### config.mk
export PLATFORM = asap7
export DESIGN_NAME = fetch_aligner
export DESIGN_NICKNAME = d
export VERILOG_FILES = /design/src/rtl/fetch_aligner.sv
export SDC_FILE = /design/constraint.sdc
export NUM_CORES = 1
export LEC_CHECK = 0
export BUFFER_PORTS_ARGS = -buffer_cell BUFx2_ASAP7_75t_R
export CORE_UTILIZATION = 62
export CORNER = BC
export DETAILED_ROUTE_END_ITERATION = 16
export HOLD_SLACK_MARGIN = 3.0
export PLACE_DENSITY = 0.93
export SYNTH_ARGS = -nofsm -noshare
export SYNTH_HDL_FRONTEND = slang
export SYNTH_SLANG_ARGS = --single-unit
### constraint.sdc
# times in ps, capacitances in fF
create_clock -name clk -period 980 [get_ports clk]
set_input_delay 49 -clock clk [delete_from_list [all_inputs] [get_ports clk]]
set_output_delay 49 -clock clk [all_outputs]
set_load 10 [all_outputs]
### src/rtl/fetch_aligner.sv
// Fetch aligner: word reads into a halfword queue, one aligned 16/32-bit instruction per handshake; rsp cycle M -> InstValid M+1.
// Backpressure: decode stalls via InstReady; fetch holds MemReqValid low while fewer than two queue slots are free.
module fetch_aligner #(
  parameter logic [31:0] RESET_PC = 32'h0000_0000,
  parameter int          QDEPTH   = 4
) (
  input  logic        clk,
  input  logic        rst,
  output logic        MemReqValid,
  input  logic        MemReqReady,
  output logic [31:0] MemReqAddr,
  input  logic        MemRspValid,
  input  logic [31:0] MemRspData,
  input  logic        Redirect,
  input  logic [31:0] RedirectAddr,
  output logic        InstValid,
  input  logic        InstReady,
  output logic [31:0] InstOut,
  output logic [31:0] InstAddr,
  output logic        InstCompressed
);
  localparam int CW = $clog2(QDEPTH + 1);
  localparam int QW = 16 * QDEPTH;

  typedef enum logic [1:0] {FETCH, WAIT, DRAIN} stateT;

  stateT         state, stateNext;
  logic [QW-1:0] qData, qShift, pushVec, pushMask, qNext;
  logic [CW-1:0] count, countNext, base;
  logic [31:0]   fetchAddr;
  logic          skipLow;
  logic [15:0]   hw0, hw1;
  logic          isComp, reqFire, pop, outstanding;
  logic [1:0]    popN, pushN;

  assign MemReqAddr = fetchAddr;

  always_comb begin
    hw0            = qData[15:0];
    hw1            = qData[31:16];
    isComp         = hw0[1:0] != 2'b11;
    InstValid      = (count != '0 && isComp) || (count >= CW'(2));
    InstCompressed = isComp;
    InstOut        = isComp ? {16'h0000, hw0} : {hw1, hw0};
    reqFire        = MemReqValid && MemReqReady;
    pop            = InstValid && InstReady && !Redirect;
    popN           = !pop ? 2'd0 : (isComp ? 2'd1 : 2'd2);
    pushN          = (state == WAIT && MemRspValid && !Redirect) ? (skipLow ? 2'd1 : 2'd2) : 2'd0;

    // Queue is a shift register: head at bit 0, new halfwords land right after the survivors.
    base     = count - CW'(popN);
    qShift   = qData >> {popN, 4'b0000};
    pushVec  = QW'(skipLow ? {16'h0000, MemRspData[31:16]} : MemRspData) << {base, 4'b0000};
    pushMask = QW'(skipLow ? 32'h0000_ffff : 32'hffff_ffff) << {base, 4'b0000};
    if (pushN == 2'd0) begin
      pushVec  = '0;
      pushMask = '0;
    end
    qNext     = (qShift & ~pushMask) | pushVec;
    countNext = base + CW'(pushN);

    stateNext   = state;
    outstanding = 1'b0;
    case (state)
      FETCH: begin
        if (reqFire) stateNext = WAIT;
        outstanding = reqFire;
      end
      WAIT: begin
        if (MemRspValid) stateNext = FETCH;
        outstanding = !MemRspValid;
      end
      DRAIN: begin
        if (MemRspValid) stateNext = FETCH;
        outstanding = !MemRspValid;
      end
      default: stateNext = FETCH;
    endcase

    // A request still in flight must have its response swallowed before refetching.
    if (Redirect) begin
      stateNext = outstanding ? DRAIN : FETCH;
      countNext = '0;
    end
  end

  always_ff @(posedge clk or negedge rst) begin
    if (!rst) begin
      state       <= FETCH;
      qData       <= '0;
      count       <= '0;
      fetchAddr   <= RESET_PC & ~32'd3;
      skipLow     <= RESET_PC[1];
      InstAddr    <= RESET_PC & ~32'd1;
      MemReqValid <= 1'b0;
    end else begin
      state       <= stateNext;
      qData       <= qNext;
      count       <= countNext;
      MemReqValid <= (stateNext == FETCH) && (countNext <= CW'(QDEPTH - 2));
      if (Redirect) begin
        fetchAddr <= RedirectAddr & ~32'd3;
        skipLow   <= RedirectAddr[1];
        InstAddr  <= RedirectAddr & ~32'd1;
      end else begin
        if (reqFire) fetchAddr <= fetchAddr + 32'd4;
        if (pushN != 2'd0) skipLow <= 1'b0;
        if (pop) InstAddr <= InstAddr + (isComp ? 32'd2 : 32'd4);
      end
    end
  end
endmodule
Word-level counts from Yosys, hierarchy flattened:

Index checks and enable logic that the tools add are counted.

* register bits: 135
* bits of input ports: 70
* word-level logic and storage cells: 64

* add/sub/neg operators: 4
* $lt $le $gt $ge: 2
* equal/unequal tests: 3
* shift-type cells: 3
* mux-type cells: 23
* bitwise operators: 3
* reductions and logical operators: 19

Operators with widths (number)
* $mux 32: 7
* $mux 64: 2
* $shl 32x7->64: 2
* $and 64x64->64: 1
* $not 64->64: 1
* $or 64x64->64: 1
* $shr 64x6->64: 1
* $add 32x3->32: 1
* $add 32x3->32 const B: 1
* $mux 2: 8
* $reduce_bool 2->1: 4
* $logic_and 1x1->1: 7
* $logic_not 2->1: 3
* $mux 3: 2
* $pmux 2 s2: 1
* $add 3x2->3: 1
* $ge 3x2->1 const B: 1
* $le 3x2->1 const B: 1
* $reduce_bool 3->1: 1
* $sub 3x2->3: 1
* $eq 2x1->1 const B: 1
* $eq 2x2->1 const B: 1
* $logic_not 1->1: 2
* $mux 1: 2
* 4 further kinds: 4

Depth between registers and ports, before layout:

Gate-level depths: netlist of the first run.

* word-level depth: 12
* depth in mapped cells: 15
* gate-level depth less buffers: 12

Worst setup path before layout of the first run:

Ideal clock, no wire load.

* path kind: flip-flop to flip-flop
* start point: register qData[1]
* end point: register qData[27]
* setup time: 5.7 ps
* arrival: 446.7 ps
* slack: 527.6 ps
* cell stages (with the launch flop): 15
* path through: DFFASRHQNx1 NOR2x2 INVx2 AOI21x1 INVx2 AND3x1 BUFx3 BUFx3 AND2x2 FAx1 INVx1 AND3x1 OAI21x1 BUFx2 AO32x1

* cells in the longest elaborated chain, start to end: 12
* elaborated cells between the ends (all ways): 16
* classes of those cells: add/sub (1); eq/ne (1); shift (3); mux (4); bitwise (3); reduce/logical (4)

RTL lines
* from (decl): RTL line 28 `logic [QW-1:0] qData, qShift, pushVec, pushMask, qNext;`
* from (signal assigned): RTL line 98 `qData <= qNext;`
* $ne 2x2->1 *: RTL line 41 `isComp = hw0[1:0] != 2'b11;`
* $logic_and 1x1->1 *: RTL line 42 `InstValid = (count != '0 && isComp) || (count >= CW'(2));`
* $logic_or 1x1->1 *: RTL line 42
* named net InstValid: RTL line 16 `output logic InstValid,`
* $logic_and 1x1->1 * (2 in series): RTL line 46 `pop = InstValid && InstReady && !Redirect;`
* $mux 2 *: RTL line 47 `popN = !pop ? 2'd0 : (isComp ? 2'd1 : 2'd2);`
* $sub 3x2->3: RTL line 51 `base = count - CW'(popN);`
* $shl 32x7->64: RTL line 54 `pushMask = QW'(skipLow ? 32'h0000_ffff : 32'hffff_ffff) << {base, 4'b0000};`
* $mux 64: RTL line 55 `if (pushN == 2'd0) begin`
* $not 64->64: RTL line 59 `qNext = (qShift & ~pushMask) | pushVec;`
* $and 64x64->64: RTL line 59
* $or 64x64->64 *: RTL line 59
* named net qNext[27]: RTL line 28

Mark *: on every way through the listed nets, which the timed path passes. The rest lies on a longest branch.
A chain may end at the register's enable or synchronous reset.

Worst setup path in the final report of the first run:

* start point: register qData[1]
* end point: register qData[20]

* cells in the longest elaborated chain, start to end: 12
* elaborated cells between the ends (all ways): 16
* classes of those cells: add/sub (1); eq/ne (1); shift (3); mux (4); bitwise (3); reduce/logical (4)

RTL lines (RTL line)
* $ne 2x2->1 *: 41
* $logic_and 1x1->1: 42
* $logic_or 1x1->1: 42
* $logic_and 1x1->1 (2 in series): 46
* $mux 2 *: 47
* $sub 3x2->3: 51
* $shl 32x7->64: 54
* $mux 64: 55
* $not 64->64: 59
* $and 64x64->64: 59
* $or 64x64->64 *: 59
* named net qNext[20]: 28

Marked as above.

==> metrics.log, run 1 <==
INFO  metric result_of_the_run = finished, violations left
INFO  metric violated_checks = negative hold slack
INFO  metric crit_path_max_fanout = 50
INFO  metric layout_worst_path_cycle_share = 62.8%
INFO  metric detailroute.wirelength.m4 = 509 um
INFO  metric synthesis.instances = 964
INFO  metric grt_max_degree = 74
INFO  metric ys.warnings.count = 1
INFO  metric timing.critical_path.required = 1035 ps
INFO  metric grt_pass1_vias = 9336
INFO  metric dr_total_vias = 10100
INFO  metric slew_headroom = 32.2%
INFO  metric drv_slew = 0
INFO  metric yosys.cell_types.count = 39
INFO  metric final-seq-area = 50.0 um^2
INFO  metric layout_area_overhead = 17.4%
INFO  metric wl_m2 = 840 um
INFO  metric timing.reg2reg.setup_slack = 365 ps
INFO  metric dp.final_hpwl = 1990 um
INFO  metric vdd.ir_drop.worst = 2.28 mV
INFO  metric cp-start-kind = flop
INFO  metric clock_skew = 7.14 ps
INFO  metric synth-main-ff-cell = DFFASRHQNx1
INFO  metric critical_path.max_stage_delay = 87 ps
INFO  metric report.final.setup_viol = 0
INFO  metric timing.critical_path.from = qData[1]
INFO  metric timing.critical_path.to = qData[20]
INFO  metric post_route_cells_drive_above_1_share = 32.0%
INFO  metric place.gp.congestion = 0.587
INFO  metric grt_max_usage_layer = M2
INFO  metric finalWirelength = 2920 um
INFO  metric async_reset_ff_share = 100%
INFO  metric count_of_cells_resized_by_post_cts_repair = 0
INFO  metric worst-setup-path-type = reg2reg
INFO  metric clock_buffer_count_from_cts = 17
INFO  metric total_leakage_power = 76.4 nW
INFO  metric drt_iter0_drc = 420
INFO  metric hold_violations = 1
INFO  metric min_period = 615 ps
INFO  metric grtUsagem2 = 29.3%
INFO  metric dr_wl_m3 = 1450 um
INFO  metric detail_route.wl_per_cell = 2.18 um
INFO  metric antennaDiodeCount = 0
INFO  metric layout.cells.most_common = BUFx2
INFO  metric clk_transition_reported_paths = 12 ps
INFO  metric syn-cell-area = 126 um^2
INFO  metric coreArea = 199 um^2
INFO  metric global_route.usage.m3 = 27.6%
INFO  metric grt_first_pass_wirelength = 4590 um
INFO  metric syn_avg_cell_area = 0.131 um^2
INFO  metric cts.htree.levels = 4
INFO  metric power-per-cell-area = 6090 mW/mm^2
INFO  metric timing.critical_path.slowest_stage_cell = FAx1
INFO  metric finished_cell_area = 148 um^2
INFO  metric initial_core_util = 63.1%
INFO  metric final.hold.worst_slack = -1.09 ps
INFO  metric gr-usage-all-layers = 13.3%
INFO  metric fp.dieW = 16.2 um
INFO  metric flip_flop_and_latch_count_after_synthesis = 132
INFO  metric io_buffer_count = 164
INFO  metric grt_overflow = 0
INFO  metric postPlaceCellArea = 142 um^2
INFO  metric die_height = 16.2 um
INFO  metric reg2regPathDepth = 12
INFO  metric final_cell_mix = BUFx2 (179), DFFASRHQNx1 (132), TIEHIx1 (132)
INFO  metric core.rowCount = 52
INFO  metric num-fill-cells = 935
INFO  metric clkSinkCount = 132
INFO  metric critical_path_arrival = 670 ps
INFO  metric groute.layer.m4.usage = 4.69%
INFO  metric rsz0062_at_grt = no
INFO  metric yosysSeqAreaShare = 39.7%
INFO  metric worstMarginPinSlew = 217 ps
INFO  metric via_per_inst = 7.55
INFO  metric holdCritPathClass = in2async
INFO  metric io_pins = 169
INFO  metric worst_skew_pair.late_latency = 65 ps
INFO  metric cp_cell_sequence = NOR2x2 -> INVx2 -> AOI21x1 -> INVx2 -> AND3x1 -> BUFx3 -> AND2x2 -> FAx1 -> INVx1 -> AND3x1 -> OAI21x1 -> AO22x1
INFO  metric family_of_cells_with_the_greatest_summed_delay_on_the_critical_path = buffers and inverters
INFO  metric footprint_of_the_multi_input_gates = 64.5 um^2
INFO  metric max_freq = 1.63 GHz
INFO  metric floorplan.die_area = 264 um^2
INFO  metric design.final.nets = 1295
INFO  metric reg2reg_to = qData[20]
INFO  metric final_antenna_net_count = 0
INFO  metric firstDrtPassIters = 4
INFO  metric regToRegStartpoint = qData[1]
INFO  metric clock_tree.buffer_depth = 2
INFO  metric number_of_logic_stages_on_the_critical_path_including_buffering = 12
INFO  metric clock_tree.root_cell = BUFx4
INFO  metric worst-path-buf-inv = 4
INFO  metric tritoncts_clock_tree = done
INFO  metric post-route-drc-count = 0
INFO  metric critPathCaptureType = flop
INFO  metric final.setup.tns = 0 ps
INFO  metric max_cap_violations = 0
-- state kept, by name (all words and copies together), names as in the netlist --
signal,cells
MemReqAddr,30
count,3
MemReqValid,1
InstAddr,31
state,2
skipLow,1
qData,64
-- synth_stat cells (27+ instances only) --
cell type | n | area [um^2]
DFFASRHQNx1 | 132 | 50.0
INVx1 | 121 | 5.29
AO21x1 | 115 | 10.1
BUFx2 | 74 | 5.39
NAND2x1 | 63 | 5.51
AND2x2 | 53 | 4.64
AND3x1 | 48 | 4.20
OR3x1 | 41 | 3.59
AO22x1 | 38 | 4.99
XNOR2x2 | 33 | 5.29
OAI21x1 | 29 | 3.38
OR2x2 | 29 | 2.54
OA21x2 | 28 | 2.86
OR4x1 | 28 | 2.86
NOR2x1 | 27 | 2.36
-- timing repair --
item,in CTS,in global routing
hold buffers,14,0
setup endpoints to repair,0,0
endpoints found under the hold margin,23,0
setup buffers,0,0
-- logic make-up (layout without fill, tap and decap cells) --
kind of cell | Yosys count | after routing | share of synthesized area [%]
and+or+nand+nor | 307 | 307 | 22.1
AOI/OAI and AO/OA | 280 | 280 | 23.7
buffers and inverters | 201 | 340 | 8.95
DFF | 132 | 132 | 39.7
xor gates and xnor gates | 41 | 41 | 5.29
other | 2 | 135 | 0.0695
adders and majority gates | 1 | 1 | 0.162
-- per-stage QoR --
| step | hold slack (ps) | setup WS [ps] | power, mW | utilization [%] | instances |
|---|---|---|---|---|---|
| global route | 5.63 | 349 | 0.921 | 74.1 | 1340 |
| CTS | 7.53 | 384 | 0.896 | 74.1 | 1340 |
| detailed placement | 50.1 | 387 | 0.685 | 71.1 | 1295 |
| floorplan | 32.1 | 528 | 0.629 | - | 1097 |
| finish | -1.09 | 365 | 0.899 | 74.1 | 1340 |
| global placement | 50.2 | 390 | 0.681 | 70.9 | 1294 |
-- worst reg2reg max path, stage delays in order (launching register included) --
cell,delay (ps)
DFFASRHQNx1,50
NOR2x2,31
INVx2,44
AOI21x1,29
INVx2,15
AND3x1,19
BUFx3,43
AND2x2,41
FAx1,87
INVx1,82
AND3x1,72
OAI21x1,58
AO22x1,37
-- power breakdown --
part | leakage [nW] | switching, mW | internal [mW]
Sequential | 14.9 | 0.0418 | 0.228
Combinational | 57.0 | 0.259 | 0.158
Clock | 4.52 | 0.0843 | 0.128
-- cell type report --
cell class | count | area share (%)
Sequential cell | 132 | 33.9
Clock buffer | 24 | 3.01
Inverter | 123 | 3.66
Multi-Input combinational cell | 629 | 43.7
Tie cell | 135 | 4.00
Tap cell | 104 | 2.05
Clock inverter | 7 | 0.375
Timing Repair Buffer | 186 | 9.38
-- worst min-delay path by stage --
stage	end	slack [ps]	cells after the start
final	InstAddr[14]	-1	1
after global routing	InstAddr[14]	6	1
after CTS	MemReqAddr[11]	8	3
after detailed placement	qData[49]	50	2
after global placement	qData[62]	50	2
after floorplan	InstAddr[10]	32	0
-- layer usage --
layer  up-vias  part of all wire [%]
M7           -                     0
M6           0                     0
M5           0                   3.9
M4         136                    17
M3        1035                    50
M2        5275                    29
M1        3667                     -
Note: power is estimated with default switching activity, not from simulation.
==> run 2: changes to the inputs <==
Settings changed: CORE_UTILIZATION 62 to 58, PLACE_DENSITY 0.93 to 0.88.
Clock period 980 ps to 615 ps, I/O delays scaled along.
==> run 2 against run 1 <==
  * The run still ends with negative hold slack unresolved
  * Routed wire length grew 5.8%
  * Sequential cell count did not move
  * Clock skew fell by 3.2 ps
  * Sequential power up 59%
  * Combinational power up 62%
  * Non-clock buffer count grew 59
  * Global-route usage fell by 0.39 points
  * Largest power group unchanged
  * Worst hold slack lost 0.74 ps
  * Count of clock-buffer cells in the layout fell by 1
  * Power grew 62%
  * Design area grew 3.2%
  * Cell count rose by 4.8%
==> metrics.log, run 2 (synthesis results as in run 1) <==
INFO  metric tritoncts_clock_tree = done (unchanged)
INFO  metric cts.htree.levels = 4 (unchanged)
INFO  metric dr_wl_m3 = 1550 um (was 1450 um)
INFO  metric slew_headroom = 37.8% (was 32.2%)
INFO  metric grt_pass1_vias = 9617 (was 9336)
INFO  metric drt_iter0_drc = 256 (was 420)
INFO  metric cell_internal_pwr = 0.832 mW (was 0.514 mW)
INFO  metric report.final.setup_viol = 0 (unchanged)
INFO  metric final.hold.worst_slack = -1.83 ps (was -1.09 ps)
INFO  metric dr_total_vias = 10600 (was 10100)
INFO  metric total_leakage_power = 79.4 nW (was 76.4 nW)
INFO  metric final_cell_mix = BUFx2 (237), DFFASRHQNx1 (132), TIEHIx1 (132) (was BUFx2 (179), DFFASRHQNx1 (132), TIEHIx1 (132))
INFO  metric holdCritPathClass = in2async (unchanged)
INFO  metric via_per_inst = 7.56 (was 7.55)
INFO  metric violated_checks = negative hold slack (unchanged)
INFO  metric clock_skew = 3.97 ps (was 7.14 ps)
INFO  metric timing.reg2reg.setup_slack = 82 ps (was 365 ps)
INFO  metric final.setup.tns = 0 ps (unchanged)
INFO  metric detail_route.wl_per_cell = 2.20 um (was 2.18 um)
INFO  metric fp.dieW = 16.7 um (was 16.2 um)
INFO  metric swShare = 42.9% (about the same)
INFO  metric clock_tree.root_cell = BUFx4 (unchanged)
INFO  metric min_period = 533 ps (was 615 ps)
INFO  metric rsz0062_at_grt = no (unchanged)
INFO  metric max_freq = 1.88 GHz (was 1.63 GHz)
INFO  metric reg2regPathDepth = 10 (was 12)
INFO  metric final_antenna_net_count = 0 (unchanged)
INFO  metric coreArea = 214 um^2 (was 199 um^2)
INFO  metric final-seq-area = 50.0 um^2 (unchanged)
INFO  metric vdd.ir_drop.worst = 3.99 mV (was 2.28 mV)
INFO  metric clk_transition_reported_paths = 13 ps (was 12 ps)
INFO  metric floorplan.die_area = 280 um^2 (was 264 um^2)
INFO  metric pwr-share-comb = 46.3% (was 46.4%)
INFO  metric io_buffer_count = 164 (unchanged)
INFO  metric critPathCaptureType = flop (unchanged)
INFO  metric clkSinkCount = 132 (unchanged)
INFO  metric die_height = 16.7 um (was 16.2 um)
INFO  metric worstMarginPinSlew = 199 ps (was 217 ps)
INFO  metric io_pins = 169 (unchanged)
INFO  metric count_of_cells_resized_by_post_cts_repair = 0 (unchanged)
INFO  metric utilization = 71.2% (was 74.1%)
INFO  metric design.final.nets = 1354 (was 1295)
INFO  metric crit_path_max_fanout = 86 (was 50)
INFO  metric layout.cells.most_common = BUFx2 (unchanged)
INFO  metric wl_m2 = 928 um (was 840 um)
INFO  metric hold_violations = 1 (unchanged)
INFO  metric result_of_the_run = finished, violations left (unchanged)
INFO  metric switching_component_of_the_power = 0.626 mW (was 0.386 mW)
INFO  metric antennaDiodeCount = 0 (unchanged)
INFO  metric place.gp.congestion = 0.589 (was 0.587)
INFO  metric sequentialPowerShare = 29.5% (was 30.0%)
INFO  metric layout_area_overhead = 21.1% (was 17.4%)
INFO  metric power-per-cell-area = 9560 mW/mm^2 (was 6090 mW/mm^2)
INFO  metric layout_worst_path_cycle_share = 86.7% (was 62.8%)
INFO  metric clock_buffer_count_from_cts = 17 (unchanged)
INFO  metric initial_core_util = 58.8% (was 63.1%)
INFO  metric reg2reg_to = qData[19] (was qData[20])
INFO  metric detailroute.wirelength.m4 = 518 um (was 509 um)
INFO  metric core.rowCount = 54 (was 52)
INFO  metric firstDrtPassIters = 4 (unchanged)
INFO  metric timing.critical_path.required = 670 ps (was 1035 ps)
INFO  metric gr-usage-all-layers = 13.0% (was 13.3%)
INFO  metric num-fill-cells = 964 (was 935)
INFO  metric regToRegStartpoint = qData[0] (was qData[1])
INFO  metric post_route_cells_drive_above_1_share = 35.2% (was 32.0%)
INFO  metric grt_max_degree = 87 (was 74)
INFO  metric largest_register_ffs = 64 (unchanged)
INFO  metric power.share.clock = 24.2% (was 23.6%)
INFO  metric footprint_of_the_multi_input_gates = 64.5 um^2 (unchanged)
INFO  metric grt_overflow = 0 (unchanged)
INFO  metric dp.final_hpwl = 1990 um (about the same)
INFO  metric cp-start-kind = flop (unchanged)
INFO  metric clock_tree.buffer_depth = 2 (unchanged)
INFO  metric post-route-drc-count = 0 (unchanged)
INFO  metric worst_skew_pair.late_latency = 62 ps (was 65 ps)
INFO  metric critical_path_arrival = 588 ps (was 670 ps)
INFO  metric finalWirelength = 3080 um (was 2920 um)
INFO  metric drv_slew = 0 (unchanged)
INFO  metric top_register = qData (unchanged)
INFO  metric worst-setup-path-type = reg2reg (unchanged)
INFO  metric max_cap_violations = 0 (unchanged)
INFO  metric grt_first_pass_wirelength = 4760 um (was 4590 um)
-- run 2: cell count changes in the layout (fill, tap and decap cells not counted), sizes merged --
cell  delta
INV      +2
BUF     +58
-- run 2: power groups by stage --
| stage | Clock, mW | Sequential, mW | Combinational (mW) |
|---|---|---|---|
| finish | 0.354 | 0.430 | 0.675 |
| global route | 0.366 | 0.434 | 0.694 |
| CTS | 0.354 | 0.429 | 0.668 |
| detailed placement | 0 | 0.435 | 0.656 |
| global placement | 0 | 0.433 | 0.652 |
| floorplan | 0 | 0.426 | 0.576 |
-- run 2: what timing repair did --
action	4_1_cts	5_1_grt
endpoints found under the hold margin	90	12
setup buffers	0	0
hold buffers	62	11
-- run 2: cell type report --
cell class | instances | share of cell area (%)
timing repair buffer | 245 | 11.9
clock buffer | 23 | 2.94
multi-input combinational | 629 | 42.3
tap | 108 | 2.07
sequential | 132 | 32.8
clock inverter | 9 | 0.526
tie | 135 | 3.87
inverter | 123 | 3.55
-- run 2: worst max path at each step --
stage / to / slack, ps / from / cells past startpoint
finish: qData[19] / 82 / qData[0] / 10
detailed placement: qData[19] / 86 / qData[0] / 10
CTS: qData[19] / 82 / qData[0] / 10
floorplan: qData[27] / 163 / qData[1] / 14
global route: qData[19] / 72 / qData[0] / 10
global placement: qData[20] / 92 / qData[0] / 10
-- run 2: through the flow --
stage | worst slack [ps] | power (mW) | area [um^2] | instances
after floorplan | 163 | 1.00 | 132 | 1097
after global placement | 91.6 | 1.09 | 142 | 1298
after detailed placement | 86.2 | 1.09 | 142 | 1299
after CTS | 81.6 | 1.45 | 152 | 1393
after global routing | 71.6 | 1.49 | 152 | 1404
final | 81.9 | 1.46 | 152 | 1404
-- run 2: worst max-delay path, cell delays in order (launching register included) --
cell and delay, ps:
DFFASRHQNx1 52, NOR2x2 30, INVx2 16, BUFx6f 31, AND3x1 31, AND2x2 18, FAx1 87, INVx1 82
AND3x1 70, OAI21x1 57, AO22x1 36
-- run 2: routing by layer --
layer / GRT usage, % / up-vias
M7: 0 / -
M6: 0 / 0
M5: 2.95 / 2
M4: 4.64 / 109
M3: 26.4 / 1123
M2: 29.5 / 5592
M1: - / 3785
==> run 3: changes to the inputs <==
Settings changed: CTS_BUF_LIST set to BUFx16f_ASAP7_75t_R.
==> run 3 against run 2 <==
  * Cell count fell by 4.2%
  * Largest power group unchanged
  * The flow now finishes without violations
  * Critical path depth did not move
  * Die area stayed put
  * First-iteration DRC count fell by 0.78%
  * Worst hold slack improved by 7.3 ps
  * Core utilization down 1.4 points
==> metrics.log, run 3 (synthesis results as in run 1) <==
INFO  metric worst_skew_pair.late_latency = 50 ps (was 62 ps)
INFO  metric final_cell_mix = BUFx2 (177), DFFASRHQNx1 (132), TIEHIx1 (132) (was BUFx2 (237), DFFASRHQNx1 (132), TIEHIx1 (132))
INFO  metric initial_core_util = 58.8% (unchanged)
INFO  metric post_place_setup_slack = 86.2 ps (unchanged)
INFO  metric coreArea = 214 um^2 (unchanged)
INFO  metric regToRegStartpoint = qData[0] (unchanged)
INFO  metric dr_wl_m3 = 1470 um (was 1550 um)
INFO  metric floorplan.die_area = 280 um^2 (unchanged)
INFO  metric detailroute.wirelength.m4 = 472 um (was 518 um)
INFO  metric slew_headroom = 30.9% (was 37.8%)
INFO  metric post_route_cells_drive_above_1_share = 32.0% (was 35.2%)
INFO  metric final_antenna_net_count = 0 (unchanged)
INFO  metric count_of_cells_resized_by_post_cts_repair = 0 (unchanged)
INFO  metric max_freq = 1.88 GHz (about the same)
INFO  metric critical-path-top-cell-by-count = AND3x1 (unchanged)
INFO  metric utilization = 69.8% (was 71.2%)
INFO  metric result_of_the_run = finished, final reports clean (was finished, violations left)
INFO  metric stdcell_count = 1345 (was 1404)
INFO  metric vdd.ir_drop.worst = 4.36 mV (was 3.99 mV)
INFO  metric report.final.setup_viol = 0 (unchanged)
INFO  metric footprint_of_the_multi_input_gates = 64.5 um^2 (unchanged)
INFO  metric wl_m2 = 920 um (was 928 um)
INFO  metric hold_violations = 0 (was 1)
INFO  metric fp.dieW = 16.7 um (unchanged)
INFO  metric power-per-cell-area = 10200 mW/mm^2 (was 9560 mW/mm^2)
INFO  metric timing.critical_path.slowest_stage_cell = FAx1 (unchanged)
INFO  metric worst-setup-path-type = reg2reg (unchanged)
INFO  metric layout.cells.most_common = BUFx2 (unchanged)
INFO  metric clock_buffer_count_from_cts = 17 (unchanged)
INFO  metric timing.critical_path.required = 653 ps (was 670 ps)
INFO  metric io_buffer_count = 164 (unchanged)
INFO  metric design.final.nets = 1295 (was 1354)
INFO  metric cts.htree.levels = 4 (unchanged)
INFO  metric placed_cells = 1299 (unchanged)
INFO  metric finalWirelength = 2950 um (was 3080 um)
INFO  metric clk_transition_reported_paths = 10 ps (was 13 ps)
INFO  metric layout_area_overhead = 18.7% (was 21.1%)
INFO  metric total_leakage_power = 78.3 nW (was 79.4 nW)
INFO  metric grt_pass1_vias = 9352 (was 9617)
INFO  metric drt_iter0_drc = 254 (was 256)
INFO  metric timing.critical_path.from = qData[0] (unchanged)
INFO  metric firstDrtPassIters = 4 (unchanged)
INFO  metric core.rowCount = 54 (unchanged)
INFO  metric rsz0062_at_grt = no (unchanged)
INFO  metric finished_cell_area = 149 um^2 (was 152 um^2)
INFO  metric max_cap_violations = 0 (unchanged)
INFO  metric critical_path_arrival = 570 ps (was 588 ps)
INFO  metric antennaDiodeCount = 0 (unchanged)
INFO  metric layout_worst_path_cycle_share = 86.4% (was 86.7%)
INFO  metric clock_skew = 6.60 ps (was 3.97 ps)
INFO  metric cp_cell_sequence = NOR2x2 -> INVx2 -> BUFx6f -> AND3x1 -> AND2x2 -> FAx1 -> INVx1 -> AND3x1 -> OAI21x1 -> AO22x1 (unchanged)
INFO  metric dp.final_hpwl = 1990 um (unchanged)
INFO  metric clock_tree.root_cell = BUFx16f (was BUFx4)
INFO  metric detail_route.wl_per_cell = 2.20 um (about the same)
INFO  metric grt_max_degree = 87 (unchanged)
INFO  metric final.hold.worst_slack = 5.49 ps (was -1.83 ps)
INFO  metric dr_total_vias = 10200 (was 10600)
INFO  metric final.setup.tns = 0 ps (unchanged)
INFO  metric grt_overflow = 0 (unchanged)
INFO  metric crit_path_max_fanout = 86 (unchanged)
INFO  metric worst-path-buf-inv = 3 (unchanged)
INFO  metric min_period = 532 ps (was 533 ps)
INFO  metric place.gp.congestion = 0.589 (unchanged)
INFO  metric gr-usage-all-layers = 12.7% (was 13.0%)
INFO  metric top_register = qData (unchanged)
INFO  metric die_height = 16.7 um (unchanged)
INFO  metric clock_tree.buffer_depth = 2 (unchanged)
INFO  metric cp-start-kind = flop (unchanged)
INFO  metric grt_first_pass_wirelength = 4650 um (was 4760 um)
INFO  metric tritoncts_clock_tree = done (unchanged)
INFO  metric postPlaceCellArea = 142 um^2 (unchanged)
INFO  metric final-seq-area = 50.0 um^2 (unchanged)
INFO  metric clkSinkCount = 132 (unchanged)
INFO  metric via_per_inst = 7.61 (was 7.56)
INFO  metric total_power = 1.52 mW (was 1.46 mW)
INFO  metric holdCritPathClass = in2async (unchanged)
INFO  metric family_of_cells_with_the_greatest_summed_delay_on_the_critical_path = simple AND/OR/NAND/NOR gates (unchanged)
INFO  metric drv_slew = 0 (unchanged)
INFO  metric io_pins = 169 (unchanged)
INFO  metric critical_path.max_stage_delay = 88 ps (was 87 ps)
INFO  metric final_critical_path_setup_slack = 83.4 ps (was 81.9 ps)
INFO  metric num-fill-cells = 1034 (was 964)
INFO  metric largest_register_ffs = 64 (unchanged)
INFO  metric critPathCaptureType = flop (unchanged)
INFO  metric post-route-drc-count = 0 (unchanged)
INFO  metric worstMarginPinSlew = 221 ps (was 199 ps)
==> run 3: cell count changes in the layout (fill, tap and decap cells not counted) <==
cell | previous run | this run
BUFx2 | 237 | 177
BUFx16f | 0 | 17
BUFx10 | 16 | 0
INVx2 | 2 | 7
BUFx12 | 4 | 1
BUFx8 | 2 | 0
BUFx4 | 1 | 0
INVx1 | 121 | 122
==> run 3: path summary, 6_finish.rpt <==
kind / cells after the start / end / slack [ps]
max in group asynchronous: 2 / MemReqAddr[21] / 483
max: 10 / qData[19] / 83
min: 1 / qData[10] / 5
max reg2reg: 10 / qData[19] / 83
min in group clk: 3 / InstAddr[19] / 6
min reg2reg: 2 / qData[62] / 51
==> run 3: per-layer routing <==
layer	GRT usage [%]	vias up	share of wire, %
M1	-	3667	-
M7	0	-	0
M4	5.05	111	16
M6	0	0	0.034
M5	3.01	2	3.1
M3	25.7	946	50
M2	28.4	5505	31
==> run 3: power by group <==
group	internal [mW]	switching, mW	leakage [nW]
clock	0.264	0.162	6.33
combinational	0.253	0.414	57.1
sequential	0.365	0.0664	14.9
==> run 3: cell type report <==
type	count	area share, %
clock inverters	15	0.761
well taps	108	2.11
flip-flops and latches	132	33.5
clock buffers	17	3.65
tie cells	135	3.95
repair buffers	186	9.29
inverters	123	3.62
multi-input cells	629	43.1
==> run 3: timing repair <==
item,CTS,global route
hold endpoints to repair,23,0
setup endpoints to repair,0,0
setup buffers,0,0
hold buffers,14,0
